$ cat src/rtl/timestamp_event_assembler.sv
// ----------------------------------------------------------------------------
// timestamp_event_assembler
//
// Drains the first-word-fall-through FIFO of the timestamp core, reassembles
// each 3-word record into one 64-bit timestamp and offers it on a valid/ready
// stream. Every popped word has its identifier and index checked. Protocol
// errors are counted in a saturating counter for the readout/trigger logic.
//
// Upstream word layout: [31:28] identifier, [27:24] index (0,1,2),
// [23:0] payload. TS = {w0[15:0], w1[23:0], w2[23:0]}.
//
// Ports
//   BUS_CLK     in   1          clock
//   BUS_RST     in   1          asynchronous active-high reset
//   ENABLE      in   1          1 = drain the FIFO, 0 = hold (partial record kept)
//   FIFO_EMPTY  in   1          upstream FIFO empty
//   FIFO_DATA   in   32         upstream head word, valid while FIFO_EMPTY=0
//   FIFO_READ   out  1          pop strobe (combinational), one word per cycle
//   TS_VALID    out  1          assembled timestamp available
//   TS_READY    in   1          consumer accepts on TS_VALID & TS_READY
//   TS_DATA     out  64         assembled timestamp, stable while TS_VALID=1
//   ERR_COUNT   out  ERR_WIDTH  saturating protocol-error counter
//   ERR_CLR     in   1          synchronous clear of ERR_COUNT (wins over +1)
// ----------------------------------------------------------------------------
module timestamp_event_assembler #(
    parameter logic [3:0]  IDENTIFIER = 4'b0001,
    parameter int unsigned ERR_WIDTH  = 8
) (
    input  logic                 BUS_CLK,
    input  logic                 BUS_RST,
    input  logic                 ENABLE,
    input  logic                 FIFO_EMPTY,
    input  logic [31:0]          FIFO_DATA,
    output logic                 FIFO_READ,
    output logic                 TS_VALID,
    input  logic                 TS_READY,
    output logic [63:0]          TS_DATA,
    output logic [ERR_WIDTH-1:0] ERR_COUNT,
    input  logic                 ERR_CLR
);

    localparam int unsigned PAY_W  = 24;
    localparam int unsigned W0_W   = 16;
    localparam int unsigned TS_W   = 64;
    localparam int unsigned IDX_W  = 4;

    localparam logic [ERR_WIDTH-1:0] ERR_MAX = '1;

    // W0/W1/W2 encodings double as the index expected in that state
    typedef enum logic [1:0] {
        S_W0  = 2'd0,
        S_W1  = 2'd1,
        S_W2  = 2'd2,
        S_OUT = 2'd3
    } state_t;

    state_t                 r_state;
    state_t                 w_state_nxt;

    logic [W0_W-1:0]        r_w0;
    logic [PAY_W-1:0]       r_w1;
    logic [TS_W-1:0]        r_ts_data;
    logic                   r_ts_valid;
    logic [ERR_WIDTH-1:0]   r_err_count;

    // Word decode
    logic [3:0]             w_id;
    logic [IDX_W-1:0]       w_idx;
    logic [PAY_W-1:0]       w_payload;
    logic [IDX_W-1:0]       w_idx_exp;
    logic                   w_id_ok;
    logic                   w_idx_ok;
    logic                   w_idx_zero;
    logic                   w_pop;

    // Output-decode strobes
    logic                   w_err;
    logic                   w_ld_w0;
    logic                   w_ld_w1;
    logic                   w_ld_ts;
    logic                   w_ts_ack;

    assign w_id       = FIFO_DATA[31:28];
    assign w_idx      = FIFO_DATA[27:24];
    assign w_payload  = FIFO_DATA[23:0];
    assign w_idx_exp  = IDX_W'(r_state);
    assign w_id_ok    = (w_id == IDENTIFIER);
    assign w_idx_ok   = (w_idx == w_idx_exp);
    assign w_idx_zero = (w_idx == '0);

    // Pop only while collecting words; reset forces the strobe low
    assign w_pop = ENABLE & ~FIFO_EMPTY & ~BUS_RST & (r_state != S_OUT);

    // State register
    always_ff @(posedge BUS_CLK or posedge BUS_RST) begin
        if (BUS_RST) begin
            r_state <= S_W0;
        end else begin
            r_state <= w_state_nxt;
        end
    end

    // Next-state logic
    always_comb begin
        w_state_nxt = r_state;
        case (r_state)
            S_OUT: begin
                if (TS_READY) begin
                    w_state_nxt = S_W0;
                end
            end
            default: begin
                if (w_pop && w_id_ok) begin
                    if (w_idx_ok) begin
                        case (r_state)
                            S_W0:    w_state_nxt = S_W1;
                            S_W1:    w_state_nxt = S_W2;
                            default: w_state_nxt = S_OUT;
                        endcase
                    end else if (w_idx_zero) begin
                        // Unexpected start of a new record: restart with it as w0
                        w_state_nxt = S_W1;
                    end else begin
                        w_state_nxt = S_W0;
                    end
                end
                // A bad identifier is dropped without touching the state
            end
        endcase
    end

    // Output decode
    always_comb begin
        FIFO_READ = 1'b0;
        w_err     = 1'b0;
        w_ld_w0   = 1'b0;
        w_ld_w1   = 1'b0;
        w_ld_ts   = 1'b0;
        w_ts_ack  = 1'b0;
        if (r_state == S_OUT) begin
            w_ts_ack = TS_READY;
        end else if (w_pop) begin
            FIFO_READ = 1'b1;
            w_err     = ~w_id_ok | ~w_idx_ok;
            // Index 0 is either the expected w0 or a restart; both store it
            w_ld_w0   = w_id_ok & w_idx_zero;
            w_ld_w1   = w_id_ok & w_idx_ok & (r_state == S_W1);
            w_ld_ts   = w_id_ok & w_idx_ok & (r_state == S_W2);
        end
    end

    // Partial-record registers
    always_ff @(posedge BUS_CLK or posedge BUS_RST) begin
        if (BUS_RST) begin
            r_w0 <= '0;
            r_w1 <= '0;
        end else begin
            if (w_ld_w0) begin
                r_w0 <= w_payload[W0_W-1:0];
            end
            if (w_ld_w1) begin
                r_w1 <= w_payload;
            end
        end
    end

    // Output timestamp and its valid flag
    always_ff @(posedge BUS_CLK or posedge BUS_RST) begin
        if (BUS_RST) begin
            r_ts_data  <= '0;
            r_ts_valid <= 1'b0;
        end else begin
            if (w_ld_ts) begin
                r_ts_data  <= {r_w0, r_w1, w_payload};
                r_ts_valid <= 1'b1;
            end else if (w_ts_ack) begin
                r_ts_valid <= 1'b0;
            end
        end
    end

    // Saturating error counter; clear wins over a same-cycle error
    always_ff @(posedge BUS_CLK or posedge BUS_RST) begin
        if (BUS_RST) begin
            r_err_count <= '0;
        end else if (ERR_CLR) begin
            r_err_count <= '0;
        end else if (w_err && (r_err_count != ERR_MAX)) begin
            r_err_count <= r_err_count + ERR_WIDTH'(1);
        end
    end

    assign TS_VALID  = r_ts_valid;
    assign TS_DATA   = r_ts_data;
    assign ERR_COUNT = r_err_count;

endmodule
$ cat config.mk
export PLATFORM = ihp-sg13g2
export DESIGN_NAME = timestamp_event_assembler
export DESIGN_NICKNAME = d
export VERILOG_FILES = /design/src/rtl/timestamp_event_assembler.sv
export SDC_FILE = /design/constraint.sdc
export NUM_CORES = 1
export LEC_CHECK = 0
export ABC_AREA = 1
export BUFFER_PORTS_ARGS = -buffer_cell sg13g2_buf_4
export CORE_MARGIN = 24
export CORE_UTILIZATION = 55
export CTS_CLUSTER_DIAMETER = 60
export DETAILED_ROUTE_END_ITERATION = 8
export PLACE_DENSITY = 0.83
export SLEW_MARGIN = 20
export SYNTH_ARGS = -nofsm -noshare
export SYNTH_HDL_FRONTEND = slang
export SYNTH_SLANG_ARGS = --single-unit
$ cat constraint.sdc
create_clock -name BUS_CLK -period 9.14 [get_ports BUS_CLK]
set_input_delay 0.457 -clock BUS_CLK [delete_from_list [all_inputs] [get_ports BUS_CLK]]
set_output_delay 0.457 -clock BUS_CLK [all_outputs]
set_load 0.02 [all_outputs]
# Word level (Yosys, flattened, before mapping)
# Index checks and enable logic that the tools add are counted.
# classes
n_addsub	1
eq_ne	8
mux	21
bitwise	12
n_reduce_logical	8
# op_table
op	count
$mux 8	2
$mux 1	14
$add 8x1->8 const B	1
$mux 2	4
$ne 8x8->1 const B	1
$and 1x1->1	7
$reduce_bool 2->1	3
$eq 2x2->1 const B	2
$eq 4x1->1 const B	1
$eq 4x2->1	1
$logic_not 4->1	1
$ne 2x2->1 const B	2
$not 1->1	4
$pmux 2 s2	1
$eq 2x1->1 const B	1
$logic_and 1x1->1	2
$logic_not 2->1	1
$reduce_and 2->1	1
$or 1x1->1	1
# word_totals
ff_bits	115
in_bits	38
out_inout_bits	74
wordCells	56

# Logic depth before layout (Yosys ltp)
# Gate-level depths: netlist of the first run.
# logic_depth
ltp_word	9
ltp_mapped	11
ltp_nobuf	8

# Worst setup path before layout of the first run
# Ideal clock, no wire load.
# synth_path
path_type	input port to flip-flop
startpoint	input BUS_RST
endpoint	register r_ts_data[10] (netlist: TS_DATA[10])
setup_ns	0.122
t_arrival_ns	3.236
required_time_ns	9.018
path_slack_ns	5.782
cell_stages	10
path_buffers	3
path_cell_list	inv_1 -> nand3_1 -> inv_1 -> and2_1 -> buf_2 -> nand2_2 -> buf_4 -> buf_4 -> nand2_1 -> o21ai_1
# synth_between
elab_chain_len	5
# synth_rtl
item	line	text
from (decl)	30	input logic BUS_RST,
$not 1->1	92	assign w_pop = ENABLE & ~FIFO_EMPTY & ~BUS_RST & (r_state != S_OUT);
$and 1x1->1 (2 in a row)	92	
$mux 1	142	end else if (w_pop) begin
$mux 1	140	if (r_state == S_OUT) begin
to (signal assigned)	174	r_ts_data <= {r_w0, r_w1, w_payload};
to (decl)	62	logic [TS_W-1:0] r_ts_data;
# Every way passes these cells.
# A chain may end at the register's enable or synchronous reset.

==> results.cfg, run 1 <==
[run_status]
status = complete, but fails checks
violations = max-fanout violations

[critical_path]
start_kind = input pin
slowest_stage = buf_1
worstSetupEndpointType = async pin
cp_top_family = buffers and inverters
rr_startpoint = r_state[0]$_DFFE_PP0P_
crit_type = in2async
path_buf_inv = 9
reg2reg_depth = 10
r2r_setup_slack_ns = 7.36
rr_endpoint = TS_DATA[31]$_DFFE_PP0P_
required_ns = 9.40
cpPeakStageDelay_ns = 0.24
critPathMaxFanout = 8
path_cells = buf_4, inv_1, buf_1, buf_1, buf_1, buf_1, buf_1, buf_1, buf_1
worstPathArrival_ns = 2.12
crit_path_frequent_cell = buf_1

[clock_network]
cts_tree = done
cts_root_buf = buf_4
cts_buffers = 49
h-tree-depth = 5
clock_path_buffers = 3
ctsResizeCount = 0
path_clk_slew_ns = 0.04
cts_sinks = 115
cts_setup_buffers = 0
clock_latency_ns = 0.42
holdBufCountCts = 0

[power]
p_total_mw = 1.16
power_density_nw_per_um2 = 102
peakVddDrop_uv = 1700
p_leak_nw = 336

[timing]
drv_fanout = 1
rsz0062_at_grt = false
hold_slack_ns = 0.198
setup_ws_ns = 7.28
worstMarginPinSlew_ns = 0.271
min_period_over_period = 0.203
slew_viol_final = 0
fmax_mhz = 538
finalCriticalPeriod_ns = 1.86
setup-tns-final_ns = 0
setup_viol = 0
hold_viol_final = 0
slew-limit-headroom = 0.892
skew_ns = 0.00778

[yosys]
synth_area_leaders = dfrbpq_1 (64%), o21ai_1 (11%), nand2_1 (10%), inv_1 (4.8%), buf_4 (1.8%)
ys_seq_area_frac = 0.643
syn-cell-area_um2 = 8760
ys_types = 23
syn-num-nets = 537
synth_warnings = 1
synth_top_area_share = 0.643
avgSynthCellArea_um2 = 17.6
ys_ff_latch = 115
synth_cells = 499
synth_top_cell_by_area = dfrbpq_1

[placed_design]
gp_congestion = 0.557
place_ws_ns = 6.84
post_dp_cell_area_um2 = 10400
dp_hpwl_um = 13800
numPortBuffers = 111

[cells_and_area]
layout_commonest_cell = buf_4
mostFrequentLayoutCells = buf_4 (144), nand2_1 (124), dfrbpq_1 (115)
drive_above_1_share = 0.242
area_growth_syn_to_layout_pct = 29.2
fin_nets = 725
antenna_cells = 0
design_area_um2 = 11300
fillers = 614

[drt]
drt-vias-per-instance = 5.63
wirelength_um = 18200
ant_nets = 0
via_count = 3930
dr.pass1.iters = 4
wl_per_cell_um = 26.0
drt-initial-drc-count = 167
dr_wl_metal3_um = 7670
dr_wl_metal4_um = 275
drc = 0
wl_metal2_um = 10200

[run]
cap_violations = 0

[global_route]
grt_max_degree = 17
grt_usage = 0.0813
grt_pass1_vias = 4059
grt_first_pass_wirelength_um = 28300
antenna_found_initial = 0
overflow = 0

[floorplanning]
initial_core_util = 0.576
core-area_um2 = 15200
row_count = 32
die_y_um = 174
nWellTaps = 0
dieArea_um2 = 30300
ioPinCount = 112
fp.dieW_um = 174

[hold_path]
min-delay-start = ERR_CLR
min_to = ERR_COUNT[7]$_DFFE_PP0P_
worstHoldPathCells = 2
worst_hold_path_type = in2reg
-- where the power goes --
part	internal (mW)	switching (mW)
Clock	0.264	0.156
Sequential	0.692	0.00554
Combinational	0.0184	0.0236
-- stage by stage --
| step | std cells | util |
|---|---|---|
| after floorplan | 499 | - |
| after global placement | 636 | 0.683 |
| after detailed placement | 636 | 0.683 |
| after CTS | 698 | 0.744 |
| after global routing | 698 | 0.744 |
| final | 698 | 0.744 |
-- cells by family (layout without fill, tap and decap cells) --
| family | Yosys count | count (layout) | synth area share |
|---|---|---|---|
| AO/OA/AOI/OAI | 109 | 109 | 0.113 |
| XOR/XNOR | 2 | 2 | 0.00331 |
| buffers and inverters | 102 | 301 | 0.0876 |
| flip-flops | 115 | 115 | 0.643 |
| AND/OR/NAND/NOR | 171 | 171 | 0.153 |
-- how the worst max path moves through the flow --
| stage | to | start | slack [ns] | depth (start not counted) |
|---|---|---|---|---|
| floorplan | TS_DATA[10]$_DFFE_PP0P_ | BUS_RST | 5.78 | 10 |
| global placement | TS_DATA[61]$_DFFE_PP0P_ | BUS_RST | 6.94 | 9 |
| detailed placement | TS_DATA[59]$_DFFE_PP0P_ | BUS_RST | 6.84 | 9 |
| CTS | TS_DATA[62]$_DFFE_PP0P_ | BUS_RST | 7.27 | 9 |
| global route | TS_DATA[60]$_DFFE_PP0P_ | BUS_RST | 7.15 | 9 |
| finish | TS_DATA[62]$_DFFE_PP0P_ | BUS_RST | 7.28 | 9 |
-- state kept, by name (all words and copies together) (netlist names) --
| register | cells |
|---|---|
| ERR_COUNT | 8 |
| TS_VALID | 1 |
| r_w1 | 24 |
| r_state | 2 |
| TS_DATA | 64 |
| r_w0 | 16 |
-- per-layer routing --
metal,vias up,part of all wire,GRT usage
Metal4,2,0.015,0
Metal5,-,0.00072,0
Metal3,79,0.42,0.123
Metal2,1792,0.56,0.213
Metal1,2057,-,-
-- Yosys cell counts --
master,number
nor3_1,6
inv_1,78
nand3b_1,1
nand3_1,10
buf_8,5
nand2_1,124
buf_4,11
and2_1,1
nor2_2,2
xor2_1,1
nor4_1,2
nor2_1,16
xnor2_1,1
nor2b_1,1
nor4_2,1
buf_2,4
nand4_1,1
nand2_2,5
dfrbpq_1,115
o21ai_1,106
a21oi_1,3
nor3_2,1
buf_1,4
-- cell type report --
cell class / count / area [um^2] / area share
Timing Repair Buffer: 161 / 1970 / 0.174
Clock inverter: 13 / 70.8 / 0.00625
Inverter: 78 / 425 / 0.0375
Multi-Input combinational cell: 282 / 2360 / 0.208
Clock buffer: 49 / 856 / 0.0757
Sequential cell: 115 / 5630 / 0.498
No activity file was read; power rests on OpenSTA's default activity.
==> run 2: changes to the inputs <==
ABC_AREA = 0   (was 1)
CORE_UTILIZATION = 48   (was 55)
PLACE_DENSITY = 0.77   (was 0.83)
clock period = 1.68 ns   (was 9.14 ns; I/O delays follow)
==> results.cfg, run 2 <==
[cells_and_area]
mostFrequentLayoutCells = buf_4 (144), dfrbpq_1 (115), mux2_1 (107)
area_growth_syn_to_layout_pct = 38.1
layout_commonest_cell = buf_4
multiInputGateArea_um2 = 2480
largest_register_ffs = 64
fin_nets = 549
seq_area_um2 = 5630
drive_above_1_share = 0.326
fillers = 709
antenna_cells = 0

[timing]
drv_fanout = 1
min_period_over_period = 0.872
setup-tns-final_ns = 0
setup_viol = 0
skew_ns = 0.00854
worstMarginPinSlew_ns = 0.335
setup_ws_ns = 0.215
rsz0062_at_grt = false
slew_viol_final = 0
slew-limit-headroom = 0.866
hold_viol_final = 0
fmax_mhz = 683
finalCriticalPeriod_ns = 1.46

[clock_network]
h-tree-depth = 5
cts_tree = done
cts_setup_buffers = 0
clock_latency_ns = 0.42
path_clk_slew_ns = 0.03
cts_root_buf = buf_4
ctsResizeCount = 0
holdBufCountCts = 29
cts_sinks = 115
cts_buffers = 49
clock_path_buffers = 3

[global_route]
overflow = 0
antenna_found_initial = 0
grt_max_degree = 17
grt_first_pass_wirelength_um = 24200
grt_pass1_vias = 3410
grt_usage = 0.0681

[critical_path]
required_ns = 1.98
slowest_stage = dfrbpq_1
cp_top_family = simple AND/OR/NAND/NOR gates
critPathMaxFanout = 8
worstSetupEndpointType = flip-flop
worstPathArrival_ns = 1.76
path_cells = nand2_1, nand3_1, inv_1, and2_1, nand3_1, buf_1, buf_2, mux2_1
path_buf_inv = 3
crit_path_frequent_cell = nand3_1
crit_type = reg2reg
cpPeakStageDelay_ns = 0.22
start_kind = flip-flop

[drt]
ant_nets = 0
dr.pass1.iters = 4
wl_per_cell_um = 30.0
via_count = 2968
drt-initial-drc-count = 97
drt-vias-per-instance = 5.69
wirelength_um = 15700
drc = 0

[run]
cap_violations = 0

[placed_design]
place_ws_ns = 0.231
gp_congestion = 0.559
numPortBuffers = 111
dp_hpwl_um = 11900

[power]
sequentialPowerShare = 0.606
p_total_mw = 6.14
p_int_mw = 5.24
sw_frac_of_total = 0.146
comb_power_share = 0.028
p_leak_nw = 446
p_switching_mw = 0.893
power_frac_clock = 0.366
peakVddDrop_uv = 5350
power_density_nw_per_um2 = 536

[floorplanning]
fp.dieW_um = 179
die_y_um = 179
initial_core_util = 0.492
dieArea_um2 = 32200
nWellTaps = 0
core-area_um2 = 16800
ioPinCount = 112
row_count = 34

[hold_path]
worst_hold_path_type = in2reg

[yosys]
synth_top_area_share = 0.679
syn-cell-area_um2 = 8290
yosysMostFrequentCell = dfrbpq_1
ys_top_cells_by_count = dfrbpq_1 (115), mux2_1 (107), nand3_1 (12), inv_1 (7), nor2_1 (7)
ys_types = 23
ys_ff_latch = 115
synth_warnings = 1
syn-num-nets = 333
synth_top_cell_by_area = dfrbpq_1
avgSynthCellArea_um2 = 28.1
synth_cells = 295
synth_area_leaders = dfrbpq_1 (68%), mux2_1 (23%), nand3_1 (1.3%), buf_4 (0.88%), nor2b_1 (0.66%)
ys_seq_area_frac = 0.679
ys.flop_type = dfrbpq_1

[run_status]
violations = max-fanout violations
status = complete, but fails checks
run 2: routing by layer:
layer   vias up  wire length [um]  GRT usage  share of wire
Metal2     1362              8030      0.162           0.51
Metal1     1588                 -          -              -
Metal5        -                 0          0              0
Metal3       18              7510      0.115           0.48
Metal4        0               133          0         0.0085
run 2: layout make-up:
cell class | instances | share of cell area
clock buffer | 49 | 0.0748
clock inverter | 13 | 0.00618
sequential | 115 | 0.492
inverter | 7 | 0.00348
timing repair buffer | 178 | 0.207
multi-input combinational | 160 | 0.217
run 2: logic make-up after synthesis:
kind of cell | share of synthesized area
AOI/OAI and AO/OA | 0.0151
xor gates and xnor gates | 0.00525
buffers and inverters | 0.0214
DFF | 0.679
muxes | 0.234
and+or+nand+nor | 0.0448
run 2: final timing paths:
kind / start / end / slack (ns) / cells after the start
min in group asynchronous: BUS_RST / r_w1[6]$_DFFE_PP0P_ / 0.31 / 3
worst min register to register: ERR_COUNT[7]$_DFFE_PP0P_ / ERR_COUNT[7]$_DFFE_PP0P_ / 0.31 / 2
worst max-delay path: r_state[0]$_DFFE_PP0P_ / TS_DATA[19]$_DFFE_PP0P_ / 0.22 / 8
max in group asynchronous: BUS_RST / TS_DATA[18]$_DFFE_PP0P_ / 0.83 / 5
worst min-delay path: FIFO_DATA[27] / r_state[1]$_DFFE_PP0P_ / 0.01 / 4
worst max register to register: r_state[0]$_DFFE_PP0P_ / TS_DATA[19]$_DFFE_PP0P_ / 0.22 / 8
run 2: per-stage QoR:
stage	std cells	hold WS [ns]	utilization	cell area [um^2]
2_1_floorplan	295	0.215	-	8300
3_3_place_gp	431	0.281	0.597	10100
3_5_place_dp	431	0.286	0.597	10100
4_1_cts	522	0.00286	0.680	11500
5_1_grt	522	0.0130	0.680	11500
6_report	522	0.0119	0.680	11500
run 2: power by group through the flow:
stage	clock network, mW	registers, mW	logic, mW
final	2.25	3.72	0.171
after global routing	2.42	3.72	0.187
after CTS	2.27	3.72	0.174
after floorplan	0	3.76	0.0443
after detailed placement	0	3.76	0.131
after global placement	0	3.76	0.127
run 2: tightest hold or removal path, delay by kind of cell:
family	cells	cell delay, ns
buf+inv	1	0.07
simple gates	3	0.23
==> run 3: changes to the inputs <==
CORE_MARGIN = 22   (was 24)
==> results.cfg, run 3 (synthesized netlist as in run 2, its figures left out) <==
[timing]
slew_viol_final = 0
hold_viol_final = 0
fmax_mhz = 673
slew-limit-headroom = 0.857
rsz0062_at_grt = false
setup_viol = 0
drv_fanout = 1
skew_ns = 0.0103
setup_ws_ns = 0.193
min_period_over_period = 0.885
finalCriticalPeriod_ns = 1.49
worstMarginPinSlew_ns = 0.359
setup-tns-final_ns = 0

[global_route]
grt_usage = 0.0728
grt_first_pass_wirelength_um = 24800
overflow = 0
grt_pass1_vias = 3387
grt_max_degree = 17
antenna_found_initial = 0

[drt]
wirelength_um = 16000
drt-vias-per-instance = 5.66
via_count = 2967
dr_wl_metal3_um = 7430
ant_nets = 0
wl_metal2_um = 8510
dr.pass1.iters = 4
dr_wl_metal4_um = 38
wl_per_cell_um = 30.5
drc = 0
drt-initial-drc-count = 96

[critical_path]
crit_path_frequent_cell = nand3_1
worstSetupEndpointType = flip-flop
start_kind = flip-flop
critPathMaxFanout = 8
path_buf_inv = 4
slowest_stage = dfrbpq_1
cpPeakStageDelay_ns = 0.22
r2r_setup_slack_ns = 0.19
path_cells = nand2_1, nand3_1, inv_1, and2_1, nand3_1, buf_4, buf_1, buf_2, mux2_1
crit_type = reg2reg
worstPathArrival_ns = 1.79
cp_top_family = buffers and inverters
required_ns = 1.98

[clock_network]
cts_root_buf = buf_4
cts_sinks = 115
path_clk_slew_ns = 0.04
clock_latency_ns = 0.43
h-tree-depth = 5
clock_path_buffers = 3
cts_tree = done
holdBufCountCts = 28
cts_buffers = 49
ctsResizeCount = 0
cts_setup_buffers = 0

[power]
p_leak_nw = 447
peakVddDrop_uv = 7300
power_density_nw_per_um2 = 539
p_total_mw = 6.18

[floorplanning]
nWellTaps = 0
die_y_um = 175
fp.dieW_um = 175
initial_core_util = 0.492
core-area_um2 = 16800
row_count = 34
ioPinCount = 112
dieArea_um2 = 30800

[cells_and_area]
largest_register_ffs = 64
fillers = 707
mostFrequentLayoutCells = buf_4 (145), dfrbpq_1 (115), mux2_1 (107)
seq_area_um2 = 5630
fin_nets = 551
antenna_cells = 0
drive_above_1_share = 0.321
layout_commonest_cell = buf_4
multiInputGateArea_um2 = 2480
area_growth_syn_to_layout_pct = 38.2

[placed_design]
numPortBuffers = 111
place_ws_ns = 0.207
gp_congestion = 0.581
dp_hpwl_um = 11500

[run]
cap_violations = 0

[run_status]
status = complete, but fails checks
violations = max-fanout violations

[hold_path]
worst_hold_path_type = in2reg
run 3: cell types whose count changed in the layout (fill, tap and decap cells not counted):
cell | previous run | this run
buf_1 | 32 | 37
dlygate4sd3_1 | 29 | 28
buf_4 | 144 | 145
buf_2 | 6 | 3
run 3: layout make-up:
type                       count  area share
multi-input combinational    160       0.217
timing repair buffer         180       0.208
clock inverter                13     0.00617
inverter                       7     0.00348
clock buffer                  49      0.0747
sequential                   115       0.492
run 3: power breakdown:
| group | internal (mW) | switching (mW) |
|---|---|---|
| sequential | 3.71 | 0.00555 |
| combinational | 0.0950 | 0.0781 |
| clock | 1.43 | 0.852 |
| total | 5.24 | 0.935 |
run 3: worst paths after layout:
kind / startpoint / to / cells after the start
max: r_state[0]$_DFFE_PP0P_ / TS_DATA[37]$_DFFE_PP0P_ / 9
min: FIFO_EMPTY / ERR_COUNT[7]$_DFFE_PP0P_ / 6
max reg2reg: r_state[0]$_DFFE_PP0P_ / TS_DATA[37]$_DFFE_PP0P_ / 9
min reg2reg: r_w1[17]$_DFFE_PP0P_ / TS_DATA[41]$_DFFE_PP0P_ / 1
max in group asynchronous: BUS_RST / TS_DATA[1]$_DFFE_PP0P_ / 5
min in group asynchronous: BUS_RST / r_w1[12]$_DFFE_PP0P_ / 3
run 3: stage by stage:
stage          area, um^2  std cells   util  hold slack, ns
5_1_grt             11500        524  0.681          0.0136
3_5_place_dp        10100        434  0.598           0.285
4_1_cts             11500        524  0.681         0.00842
3_3_place_gp        10100        434  0.598           0.282
2_1_floorplan        8300        295      -           0.215
6_report            11500        524  0.681          0.0159
run 3: per-layer routing:
layer | up-vias | track usage | share of wire
Metal5 | - | 0 | 0
Metal4 | 0 | 0 | 0.0024
Metal3 | 14 | 0.121 | 0.47
Metal2 | 1353 | 0.177 | 0.53
Metal1 | 1600 | - | -
run 3: tightest hold or removal path: stages:
cell	delay, ns
buf_4	0.07
nor2_1	0.03
nand3_1	0.07
a21oi_1	0.04
a21oi_1	0.08
nor2_1	0.03
